==> src/rtl/ctrl_pipe_pkg.sv <==
// Shared types and constants for the controlled pipeline chain.
// Each stage register is steered by one stage_act_e action per cycle.
package ctrl_pipe_pkg;

  localparam int DEFAULT_WIDTH = 32;
  localparam int DEFAULT_DEPTH = 4;

  typedef enum logic [1:0] {
    LOAD   = 2'd0,
    HOLD   = 2'd1,
    BUBBLE = 2'd2,
    CLEAR  = 2'd3
  } stage_act_e;

  // Bits needed to encode 0..n inclusive, i.e. clog2(n+1), never below 1.
  function automatic int idx_width(input int n);
    int w;
    w = 1;
    while ((1 << w) <= n) begin
      w = w + 1;
    end
    return w;
  endfunction

endpackage

==> src/rtl/ctrl_pipe_chain_if.sv <==
// Bundle of control, input and observation signals of the pipeline chain.
// The master side drives the chain, the slave side is the chain itself.
interface ctrl_pipe_chain_if
  import ctrl_pipe_pkg::*;
#(
  parameter int WIDTH = DEFAULT_WIDTH,
  parameter int DEPTH = DEFAULT_DEPTH
);

  localparam int IDX_W = idx_width(DEPTH);

  logic                   in_valid;
  logic [WIDTH-1:0]       in_data;
  logic                   in_ready;
  logic                   stall_en;
  logic [IDX_W-1:0]       stall_stage;
  logic                   flush_en;
  logic [IDX_W-1:0]       flush_stage;
  logic [DEPTH-1:0]       stage_valid;
  logic [DEPTH*WIDTH-1:0] stage_data;
  logic                   tail_valid;
  logic [WIDTH-1:0]       tail_data;
  logic [IDX_W-1:0]       count;

  modport master (
    output in_valid, in_data, stall_en, stall_stage, flush_en, flush_stage,
    input  in_ready, stage_valid, stage_data, tail_valid, tail_data, count
  );

  modport slave (
    input  in_valid, in_data, stall_en, stall_stage, flush_en, flush_stage,
    output in_ready, stage_valid, stage_data, tail_valid, tail_data, count
  );

endinterface

==> src/rtl/ctrl_pipe_slot.sv <==
// One stage register of the chain: loads, holds, or drops to an empty
// (RESET_VAL, invalid) slot as commanded by its action.
module ctrl_pipe_slot
  import ctrl_pipe_pkg::*;
#(
  parameter int               WIDTH     = DEFAULT_WIDTH,
  parameter logic [WIDTH-1:0] RESET_VAL = '0
) (
  input  logic             clock,
  input  stage_act_e       action,
  input  logic             load_valid,
  input  logic [WIDTH-1:0] load_data,
  output logic             valid_q,
  output logic [WIDTH-1:0] data_q
);

  logic             valid_d;
  logic [WIDTH-1:0] data_d;

  // Next-state select; an invalid slot always carries RESET_VAL.
  always_comb begin
    valid_d = valid_q;
    data_d  = data_q;
    case (action)
      LOAD: begin
        valid_d = load_valid;
        data_d  = load_valid ? load_data : RESET_VAL;
      end
      HOLD: begin
        valid_d = valid_q;
        data_d  = data_q;
      end
      BUBBLE: begin
        valid_d = 1'b0;
        data_d  = RESET_VAL;
      end
      CLEAR: begin
        valid_d = 1'b0;
        data_d  = RESET_VAL;
      end
      default: begin
        valid_d = 1'b0;
        data_d  = RESET_VAL;
      end
    endcase
  end

  // Stage state register.
  always_ff @(posedge clock) begin
    valid_q <= valid_d;
    data_q  <= data_d;
  end

endmodule

==> src/rtl/ctrl_pipe_chain.sv <==
// Shift pipeline of DEPTH stages with per-cycle stall and flush of the
// youngest stages; stage 1 is youngest, stage DEPTH retires.
module ctrl_pipe_chain
  import ctrl_pipe_pkg::*;
#(
  parameter int               WIDTH     = DEFAULT_WIDTH,
  parameter int               DEPTH     = DEFAULT_DEPTH,
  parameter logic [WIDTH-1:0] RESET_VAL = '0
) (
  input  logic                 clock,
  input  logic                 reset,
  ctrl_pipe_chain_if.slave     bus
);

  localparam int               IDX_W     = idx_width(DEPTH);
  localparam logic [IDX_W-1:0] DEPTH_IDX = IDX_W'(DEPTH);

  logic [IDX_W-1:0]       stall_lim_s;
  logic [IDX_W-1:0]       flush_lim_s;
  stage_act_e             act_s [DEPTH];
  logic [DEPTH-1:0]       valid_s;
  logic [DEPTH*WIDTH-1:0] data_s;
  logic [IDX_W-1:0]       count_s;

  // Disabled requests map to 0 (no stage affected); oversize requests saturate.
  function automatic logic [IDX_W-1:0] clamp_idx(input logic en, input logic [IDX_W-1:0] idx);
    logic [IDX_W-1:0] r;
    if (!en) begin
      r = IDX_W'(0);
    end else if (idx > DEPTH_IDX) begin
      r = DEPTH_IDX;
    end else begin
      r = idx;
    end
    return r;
  endfunction

  // Per-stage action decode; k is the 0-based index of stage k+1.
  always_comb begin
    stall_lim_s = clamp_idx(bus.stall_en, bus.stall_stage);
    flush_lim_s = clamp_idx(bus.flush_en, bus.flush_stage);
    for (int k = 0; k < DEPTH; k++) begin
      if (reset) begin
        act_s[k] = CLEAR;
      end else if (IDX_W'(k) < flush_lim_s) begin
        act_s[k] = CLEAR;
      end else if (IDX_W'(k) < stall_lim_s) begin
        act_s[k] = HOLD;
      end else if ((stall_lim_s != IDX_W'(0)) && (IDX_W'(k) == stall_lim_s)) begin
        // First stage above the held group: its feeder is frozen, so it empties.
        act_s[k] = BUBBLE;
      end else begin
        act_s[k] = LOAD;
      end
    end
  end

  for (genvar k = 0; k < DEPTH; k++) begin : g_slot
    logic             ld_valid_s;
    logic [WIDTH-1:0] ld_data_s;

    if (k == 0) begin : g_head
      assign ld_valid_s = bus.in_valid;
      assign ld_data_s  = bus.in_data;
    end else begin : g_body
      assign ld_valid_s = valid_s[k-1];
      assign ld_data_s  = data_s[(k-1)*WIDTH +: WIDTH];
    end

    ctrl_pipe_slot #(
      .WIDTH     (WIDTH),
      .RESET_VAL (RESET_VAL)
    ) u_slot (
      .clock      (clock),
      .action     (act_s[k]),
      .load_valid (ld_valid_s),
      .load_data  (ld_data_s),
      .valid_q    (valid_s[k]),
      .data_q     (data_s[k*WIDTH +: WIDTH])
    );
  end

  // Occupancy count over the registered valid bits.
  always_comb begin
    count_s = IDX_W'(0);
    for (int i = 0; i < DEPTH; i++) begin
      count_s = count_s + IDX_W'(valid_s[i]);
    end
  end

  assign bus.in_ready    = !bus.stall_en && !reset;
  assign bus.stage_valid = valid_s;
  assign bus.stage_data  = data_s;
  assign bus.tail_valid  = valid_s[DEPTH-1];
  assign bus.tail_data   = data_s[(DEPTH-1)*WIDTH +: WIDTH];
  assign bus.count       = count_s;

endmodule

==> src/flat_wrapper.sv <==
// flat-port wrapper written by rule: the top's interface ports become plain ports
module ctrl_pipe_chain_flat import ctrl_pipe_pkg::*;
#(
  parameter int               WIDTH     = DEFAULT_WIDTH,
  parameter int               DEPTH     = DEFAULT_DEPTH,
  parameter logic [WIDTH-1:0] RESET_VAL = '0
)
  (clock, reset, bus_in_valid, bus_in_data, bus_stall_en, bus_stall_stage, bus_flush_en, bus_flush_stage, bus_in_ready, bus_stage_valid, bus_stage_data, bus_tail_valid, bus_tail_data, bus_count);
  ctrl_pipe_chain_if #(.WIDTH(WIDTH), .DEPTH(DEPTH)) bus_i ();
  input  logic clock;
  input  logic reset;
  input wire logic [$bits(bus_i.in_valid)-1:0] bus_in_valid;
  input wire logic [$bits(bus_i.in_data)-1:0] bus_in_data;
  input wire logic [$bits(bus_i.stall_en)-1:0] bus_stall_en;
  input wire logic [$bits(bus_i.stall_stage)-1:0] bus_stall_stage;
  input wire logic [$bits(bus_i.flush_en)-1:0] bus_flush_en;
  input wire logic [$bits(bus_i.flush_stage)-1:0] bus_flush_stage;
  output wire logic [$bits(bus_i.in_ready)-1:0] bus_in_ready;
  output wire logic [$bits(bus_i.stage_valid)-1:0] bus_stage_valid;
  output wire logic [$bits(bus_i.stage_data)-1:0] bus_stage_data;
  output wire logic [$bits(bus_i.tail_valid)-1:0] bus_tail_valid;
  output wire logic [$bits(bus_i.tail_data)-1:0] bus_tail_data;
  output wire logic [$bits(bus_i.count)-1:0] bus_count;
  assign bus_i.in_valid = bus_in_valid;
  assign bus_i.in_data = bus_in_data;
  assign bus_i.stall_en = bus_stall_en;
  assign bus_i.stall_stage = bus_stall_stage;
  assign bus_i.flush_en = bus_flush_en;
  assign bus_i.flush_stage = bus_flush_stage;
  assign bus_in_ready = bus_i.in_ready;
  assign bus_stage_valid = bus_i.stage_valid;
  assign bus_stage_data = bus_i.stage_data;
  assign bus_tail_valid = bus_i.tail_valid;
  assign bus_tail_data = bus_i.tail_data;
  assign bus_count = bus_i.count;
  ctrl_pipe_chain #(.WIDTH(WIDTH), .DEPTH(DEPTH), .RESET_VAL(RESET_VAL)) u_core (.clock(clock), .reset(reset), .bus(bus_i));
endmodule
==> config.mk <==
export PLATFORM = asap7
export DESIGN_NAME = ctrl_pipe_chain_flat
export DESIGN_NICKNAME = d
export VERILOG_FILES = /design/src/rtl/ctrl_pipe_pkg.sv /design/src/rtl/ctrl_pipe_chain_if.sv /design/src/rtl/ctrl_pipe_slot.sv /design/src/rtl/ctrl_pipe_chain.sv /design/src/flat_wrapper.sv
export SDC_FILE = /design/constraint.sdc
export NUM_CORES = 1
export LEC_CHECK = 0
export BUFFER_PORTS_ARGS = -buffer_cell BUFx2_ASAP7_75t_R
export CAP_MARGIN = 40
export CORE_MARGIN = 0.75
export CORE_UTILIZATION = 50
export CORNER = BC
export CTS_BUF_LIST = BUFx4_ASAP7_75t_R BUFx8_ASAP7_75t_R BUFx16f_ASAP7_75t_R
export DETAILED_ROUTE_END_ITERATION = 12
export GPL_ROUTABILITY_DRIVEN = 0
export PLACE_DENSITY = 0.92
export SLEW_MARGIN = 20
export SYNTH_ARGS = -nofsm -noshare
export SYNTH_HDL_FRONTEND = slang
export SYNTH_SLANG_ARGS = --single-unit
==> constraint.sdc <==
# times in ps, capacitances in fF
create_clock -name clock -period 170 [get_ports clock]
set_input_delay 34 -clock clock [delete_from_list [all_inputs] [get_ports clock]]
set_output_delay 34 -clock clock [all_outputs]
set_load 3 [all_outputs]
==> impl_metrics.toml, run 1 <==
[sta]
hold_viol_final = 0
maxClockFrequency_mhz = 4100
fin_skew_ps = 5.56
slew_headroom_pct = 75.2
slew_violations = 0
setup_ws_ps = -73.7
setup_violations = 177
finalCritPeriodShare_pct = 143
worst_pin_slew_ps = 79.4
rsz0062_at_grt = "true"
tns_ps = -1535
fin_crit_ps = 244
hold_ws_ps = 3.13

[routing]
vias = 6828
dr.pass1.iters = 4
wl_per_cell_um = 2.19
vias_per_cell = 6.44
wl_mm = 2.32
drcViolationCount = 0
ant_nets = 0
drtIter0Drc = 120

[final_layout]
stdcell_count = 1060
diodes = 0
final_layout_size_suffix_gt1_share_pct = 58.0
area_delta_synth_final_pct = 67.7
post-route-util_pct = 84.9
seq_area_um2 = 38.5
layout.nets = 1003
multi_input_area_um2 = 21.8
fillers = 425

[setup_path]
crit_fanout = 2
crit_type = "flip-flop to primary output"
critical_path.cell_chain = "XNOR2x2, FAx1, XNOR2x2, BUFx6f"
crit_family = "XOR/XNOR gates"
slowest_stage = "DFFHQNx1"
cp-startpoint = "u_core.g_slot[1].u_slot.valid_q"
reg2reg_from = "u_core.g_slot[0].u_slot.valid_q"
max_stage_delay_ps = 42
startpoint_type = "flip-flop"
critPathRequiredTime_ps = 136
ff2ff_setup_slack_ps = -3
path_common_cell = "XNOR2x2"
worstSetupEndpointType = "primary output"
critPathBufInv = 1
cp.arrival_ps = 210

[floorplan]
core_um2 = 142
initial_core_util_pct = 50.6
io_pins = 212
die_w_um = 13.5
rows = 44
design.die.area_um2 = 183
chipHeight_um = 13.5

[pwr]
p_total_w = 0.00320
ir_drop_mv = 11.6
p_leak_nw = 97.6
power_density_mw_per_mm2 = 26400

[clocking]
cts_max_path_buffers = 2
cts_buffers = 17
insertion_delay_ps = 78
htree_levels = 4
cts.sink_count = 132
cts_tree = "done"
clockRootBuffer = "BUFx4"
clk_pin_slew_worst_paths_ps = 12

[placement]
port_buffers = 211
place_inst = 750
hpwlAfterDp_mm = 1.23

[logic_synthesis]
yosysTopAreaCell = "DFFHQNx1"
synth-seq-cells = 132
syn_area_um2 = 72.1
yosysSeqAreaShare_pct = 53.4
synthTopCellsByArea = "DFFHQNx1 (53%), OAI22x1 (19%), INVx1 (8.3%), AO22x1 (4.7%), BUFx2 (4.1%)"
syn-instance-count = 494
mappedNetlistNets = 538
synth_cell_types = 24
ys_warn_count = 1
avgSynthCellArea_um2 = 0.146
synth_top_area_share_pct = 53.4

[grt]
grt_pass1_wl_mm = 3.27
first_global_vias = 6484
grt_max_degree = 22
track_usage_pct = 14.7
grt-ovfl-total = 0

[min_path]
hp-class = "input port to flip-flop"
worstHoldStart = "bus_in_data[3]"

[job]
drv_cap = 0

[run_status]
status = "finished, violations left"
violations = "negative setup slack"
[per-stage QoR]
stage	worst slack (ps)	instance area (um2)
2_1_floorplan	4.95	72.1
3_3_place_gp	0.573	87.1
4_1_cts	-74.2	116
3_5_place_dp	-1.58	87.1
6_report	-73.7	121
5_1_grt	-80.5	121
[area by class of cell]
class                           instances  area share (%)
Clock buffer                           24            5.82
Clock inverter                          8           0.506
Inverter                              137            5.05
Multi-Input combinational cell        159            18.0
Sequential cell                       132            31.8
Tap cell                               88            2.12
Timing Repair Buffer                  512            36.7
[worst min-delay path: stages]
cell and delay, ps:
BUFx2 11, BUFx2 12, BUFx2 12, AO22x2 13, BUFx2 12
[power breakdown]
group,total (W),internal [W],switching (W)
sequential,0.00119,0.00119,0.00000591
combinational,0.000192,0.000103,0.0000893
clock,0.00181,0.00123,0.000582
[timing repair]
item,CTS,global route
gates resized for setup,180,15
setup endpoints to repair,168,183
gates cloned,0,1
endpoints found under the hold margin,32,0
hold buffers,96,0
pin swaps,4,1
setup buffers,132,52
[cell usage in the layout, fill, tap and decap left out]
cell type  instances
AND4x1             1
AND4x2             1
AND5x2             1
AO21x1             4
AO22x1            26
AO22x2             6
BUFx12f            1
BUFx16f           20
BUFx2            139
BUFx3            348
BUFx4              1
BUFx6f            24
BUFx8              3
DFFHQNx1         131
DFFHQNx2           1
FAx1               1
INVx1            132
INVx2              5
INVx3              5
INVx4              1
INVx5              2
NAND2x1            2
NAND3x1            1
NOR2x1             3
OA21x2             2
OAI21x1            4
OAI22x1           96
OR2x2              1
OR3x1              6
OR3x2              1
OR4x1              1
XNOR2x2            2
[cell usage after synthesis]
library cell  count
XNOR2x2           2
BUFx12f           3
OR2x2             1
AND5x2            1
OAI21x1           4
DFFHQNx1        132
OA21x2            2
AO22x2            6
BUFx6f            2
OR3x1             7
BUFx4f            3
FAx1              1
NAND2x1           2
BUFx3            17
AO22x1           26
NOR2x1            3
INVx1           137
OAI22x1          96
AND4x2            1
AND4x1            1
NAND3x1           1
AO21x1            4
BUFx2            41
OR4x1             1
[path summary, 6_finish.rpt]
| kind | end | cells past startpoint |
|---|---|---|
| worst min register to register | u_core.g_slot[3].u_slot.data_q[14] | 2 |
| worst max-delay path | bus_count[1] | 4 |
| worst min-delay path | u_core.g_slot[0].u_slot.data_q[3] | 5 |
| worst max register to register | u_core.g_slot[1].u_slot.data_q[12] | 6 |
[registers in the layout, summed over array words and instances (netlist names)]
signal,flops
u_core.g_slot.u_slot.data_q,128
u_core.g_slot.u_slot.valid_q,4
[kinds of logic (layout without fill, tap and decap cells)]
logic type	Yosys count	after routing	share of synthesized area [%]
AO/OA/AOI/OAI	138	138	26.8
XOR/XNOR	2	2	0.445
adder cells (fa/ha/maj)	1	1	0.283
buffers and inverters	203	681	16.5
flip-flops	132	132	53.4
AND/OR/NAND/NOR	18	18	2.65
[routing by layer]
metal  up-vias  global-route usage, %  routed length [um]  share of wire (%)
M7           -                      0                   0                  0
M6           0                      0                   0                  0
M5           0                   6.99                 145                6.3
M4         175                   3.53                 224                9.7
M3         612                   33.8                1260                 54
M2        3540                   26.5                 693                 30
M1        2501                      -                   -                  -
No activity file was read; power rests on OpenSTA's default activity.
==> run 2: changes to the inputs <==
Settings changed: CORE_UTILIZATION 50 to 38, PLACE_DENSITY 0.92 to 0.76.
==> impl_metrics.toml, run 2 (synthesis gave the netlist of run 1 again) <==
[setup_path]
cp.arrival_ps = 210
slowest_stage = "DFFHQNx1"
reg2reg_from = "u_core.g_slot[1].u_slot.valid_q"
critical_path.cell_chain = "XNOR2x2, FAx1, XNOR2x2, BUFx6f"
ff2ff_setup_slack_ps = -15
crit_family = "XOR/XNOR gates"
worstSetupEndpointType = "primary output"
cp-startpoint = "u_core.g_slot[1].u_slot.valid_q"
path_common_cell = "XNOR2x2"
critPathRequiredTime_ps = 136
critPathBufInv = 1
reg2reg_depth = 7
crit_type = "flip-flop to primary output"
startpoint_type = "flip-flop"
r2r_end = "u_core.g_slot[2].u_slot.valid_q"
max_stage_delay_ps = 41
crit_fanout = 2

[grt]
track_usage_pct = 10.1
grt_max_degree = 20
grt-ovfl-total = 0
grt_pass1_wl_mm = 2.95
first_global_vias = 6108

[floorplan]
chipHeight_um = 15.3
io_pins = 212
initial_core_util_pct = 38.8
design.die.area_um2 = 233
rows = 50
core_um2 = 186
die_w_um = 15.3

[sta]
rsz0062_at_grt = "true"
fin_crit_ps = 244
tns_ps = -1747
finalCritPeriodShare_pct = 143
fin_skew_ps = 5.62
worst_pin_slew_ps = 80.9
setup_violations = 212
slew_violations = 0
hold_viol_final = 0
maxClockFrequency_mhz = 4100
setup_ws_ps = -73.7
slew_headroom_pct = 74.7

[routing]
dr.pass1.iters = 4
drcViolationCount = 0
vias = 6372
vias_per_cell = 6.05
ant_nets = 0
wl_mm = 2.05
wl_per_cell_um = 1.95
drtIter0Drc = 167

[placement]
dp_slack_ps = 0.606
place_inst = 764
hpwlAfterDp_mm = 1.23
port_buffers = 211

[clocking]
cts.sink_count = 132
cts_tree = "done"
cts_max_path_buffers = 2
htree_levels = 4
clk_pin_slew_worst_paths_ps = 12
clockRootBuffer = "BUFx4"
insertion_delay_ps = 78
cts_buffers = 17

[final_layout]
mostFrequentLayoutCells = "BUFx3 (322), BUFx2 (139), INVx1 (132)"
stdcell_count = 1053
final_layout_size_suffix_gt1_share_pct = 57.4
top_register = "u_core.g_slot.u_slot.data_q"
layout.nets = 984
largest_reg_flops = 128
mostFrequentLayoutCell = "BUFx3"
area_delta_synth_final_pct = 65.7
reg_top3 = "u_core.g_slot.u_slot.data_q x128, u_core.g_slot.u_slot.valid_q x4"
diodes = 0

[run_status]
status = "finished, violations left"
violations = "negative setup slack"

[min_path]
worstHoldStart = "bus_in_data[2]"
hp-class = "input port to flip-flop"
hold_path_end = "u_core.g_slot[0].u_slot.data_q[2]"
hold_depth = 5

[pwr]
pwr-share-clk_pct = 55.3
p_sw_w = 0.000674
p_leak_nw = 95.5
power_density_mw_per_mm2 = 25800
p_int_w = 0.00241
switching_share_pct = 21.9
ir_drop_mv = 12.1
seqPwrFrac_pct = 38.7
power_frac_comb_pct = 6.1

[job]
drv_cap = 0
-- run 2: changes by cell type in the layout (fill, tap and decap cells not counted), moves of 2 or more --
cell,change
INVx2,-2
BUFx16f,-2
BUFx6f,+7
BUFx3,-26
INVx3,+4
-- run 2: layout make-up --
type | instances | area, um2
Multi-Input combinational cell | 159 | 21.8
Fill cell | 785 | 66.4
Sequential cell | 132 | 38.5
Timing Repair Buffer | 493 | 43.1
Tap cell | 100 | 2.92
Inverter | 137 | 6.12
Clock inverter | 10 | 0.802
Clock buffer | 22 | 6.33
-- run 2: worst reg2reg max path, stage delays in order, from the launching register on --
cell	delay, ps
DFFHQNx1	40
BUFx3	18
BUFx6f	13
BUFx6f	12
OR4x2	44
BUFx6f	24
BUFx3	16
OAI21x1	5
-- run 2: how the worst max path moves through the flow --
stage                     slack [ps]                            endpoint  cells after the start
final                            -74                        bus_count[1]                      4
after CTS                        -75                        bus_count[1]                      4
after global placement             2  u_core.g_slot[1].u_slot.data_q[19]                      6
after detailed placement         0.6  u_core.g_slot[0].u_slot.data_q[11]                      6
after floorplan                    5                        bus_count[0]                      2
after global routing             -82                        bus_count[1]                      4
-- run 2: routing by layer --
metal	up-vias	track usage (%)	routed length, um
M4	158	2.98	176
M3	424	22.0	1070
M5	2	4.29	116
M1	2463	-	-
M7	-	0	0
M6	2	0	0
M2	3323	19.6	682
-- run 2: power groups by stage --
stage	Combinational, W	Clock [W]	Sequential, W
floorplan	0.0000728	0	0.00123
global placement	0.000118	0	0.00123
detailed placement	0.000119	0	0.00123
CTS	0.000180	0.00171	0.00119
global route	0.000194	0.00175	0.00119
finish	0.000187	0.00170	0.00119
-- run 2: through the flow --
stage          utilization [%]  cell area [um2]  hold WS (ps)  power, W
2_1_floorplan                -             72.1          34.6   0.00130
3_3_place_gp              47.1             87.5          35.1   0.00135
3_5_place_dp              47.1             87.5          35.4   0.00135
4_1_cts                   62.4              116         0.768   0.00309
5_1_grt                   64.3              120         0.364   0.00314
6_report                  64.3              120          2.56   0.00308
-- run 2: repair_timing --
action	CTS	global route
pin swaps	3	3
setup buffers	131	24
hold buffers	96	0
hold endpoints to repair	32	0
endpoints found under the setup margin	168	218
gates cloned	0	6
gates resized for setup	183	33
==> run 3: changes to the inputs <==
Settings changed: CORE_UTILIZATION 38 to 40, PLACE_DENSITY 0.76 to 0.67.
Clock period 170 ps to 235 ps, I/O delays scaled along.
==> impl_metrics.toml, run 3 (synthesis gave the netlist of run 1 again) <==
[run_status]
status = "finished, violations left"
violations = "negative setup slack"

[placement]
port_buffers = 211
hpwlAfterDp_mm = 1.13
dp_slack_ps = 33.6

[floorplan]
initial_core_util_pct = 40.7
rows = 49
chipHeight_um = 14.9
die_w_um = 14.9
design.die.area_um2 = 223
io_pins = 212
core_um2 = 177

[sta]
fin_skew_ps = 5.37
hold_ws_ps = 3.83
rsz0062_at_grt = "true"
fin_crit_ps = 256
hold_viol_final = 0
maxClockFrequency_mhz = 3910
finalCritPeriodShare_pct = 109
setup_violations = 3
slew_headroom_pct = 72.0
setup_ws_ps = -20.6
slew_violations = 0
worst_pin_slew_ps = 89.6

[final_layout]
layout.nets = 774
diodes = 0
multi_input_area_um2 = 21.7
mostFrequentLayoutCells = "BUFx2 (273), INVx1 (137), DFFHQNx1 (130)"
seq_area_um2 = 38.5
final_layout_size_suffix_gt1_share_pct = 44.4
mostFrequentLayoutCell = "BUFx2"
largest_reg_flops = 128
top_register = "u_core.g_slot.u_slot.data_q"
area_delta_synth_final_pct = 34.7
reg_top3 = "u_core.g_slot.u_slot.data_q x128, u_core.g_slot.u_slot.valid_q x4"
fillers = 890

[routing]
ant_nets = 0
vias_per_cell = 6.14
vias = 5162
dr.pass1.iters = 4
drcViolationCount = 0
wl_per_cell_um = 1.85
wl_mm = 1.55
drtIter0Drc = 105

[clocking]
insertion_delay_ps = 78
cts_max_path_buffers = 2
cts_tree = "done"
cts_buffers = 17
htree_levels = 4
clockRootBuffer = "BUFx4"
cts.sink_count = 132
clk_pin_slew_worst_paths_ps = 11

[grt]
grt-ovfl-total = 0
grt_pass1_wl_mm = 2.49
track_usage_pct = 8.66
first_global_vias = 5264
grt_max_degree = 34

[setup_path]
startpoint_type = "flip-flop"
crit_type = "flip-flop to primary output"
critPathRequiredTime_ps = 188
crit_fanout = 2
worstSetupEndpointType = "primary output"
cp.arrival_ps = 209

[job]
drv_cap = 0

[pwr]
p_leak_nw = 57.1
ir_drop_mv = 8.67
power_density_mw_per_mm2 = 22100

[min_path]
hp-class = "input port to flip-flop"
==> run 3: cell count changes in the layout (fill, tap and decap cells not counted), moves of 4 or more <==
cell / change
BUFx2: +134
BUFx6f: -24
INVx1: +5
INVx3: -4
BUFx3: -319
==> run 3: per-layer routing <==
metal	routed length [um]	vias up	share of wire, %	GRT usage (%)
M4	144	145	9.3	4.02
M7	0	-	0	0
M3	750	338	48	17.3
M6	0	0	0	0
M1	-	2043	-	-
M5	88	0	5.7	3.40
M2	568	2636	37	17.6
==> run 3: timing repair <==
action,in CTS,in global routing
pin swaps,2,0
setup buffers,2,0
endpoints found under the setup margin,3,3
hold endpoints to repair,32,0
cloned,0,0
hold buffers,64,0
gates resized for setup,5,0
==> run 3: where the power goes <==
part | switching [W] | total [W] | internal [W]
logic | 0.0000531 | 0.000102 | 0.0000489
registers | 0.00000536 | 0.000865 | 0.000859
clock network | 0.000412 | 0.00118 | 0.000768
total | 0.000471 | 0.00215 | 0.00168
==> run 3: path summary, 6_finish.rpt <==
kind / startpoint / endpoint / slack, ps / depth (start not counted)
max: u_core.g_slot[1].u_slot.valid_q / bus_count[1] / -21 / 4
min: bus_in_data[10] / u_core.g_slot[0].u_slot.data_q[10] / 4 / 4
max reg2reg: u_core.g_slot[0].u_slot.valid_q / u_core.g_slot[1].u_slot.data_q[19] / 65 / 5
min reg2reg: u_core.g_slot[0].u_slot.data_q[12] / u_core.g_slot[1].u_slot.data_q[12] / 30 / 1
==> run 3: final cells by class <==
cell class	instances	area share, %
clock buffers	21	6.11
repair buffers	283	21.8
inverters	137	6.17
multi-input cells	159	22.4
flip-flops and latches	132	39.7
clock inverters	11	0.931
well taps	98	2.94
==> run 3: stage by stage <==
stage                     std cells  area [um2]  power, W  utilization (%)  setup TNS, ps
after CTS                       841        97.1   0.00215             54.8          -60.1
after detailed placement        743        85.3  0.000968             48.2              0
final                           841        97.1   0.00215             54.8          -54.3
after global routing            841        97.1   0.00219             54.8          -75.6
after global placement          743        85.3  0.000967             48.2              0
after floorplan                 494        72.1  0.000942                -              0
==> run 3: worst max-delay path, stage by stage (launching register included) <==
cell and delay, ps:
DFFHQNx2 42, XNOR2x2 28, FAx1 17, XNOR2x2 30
BUFx6f 14
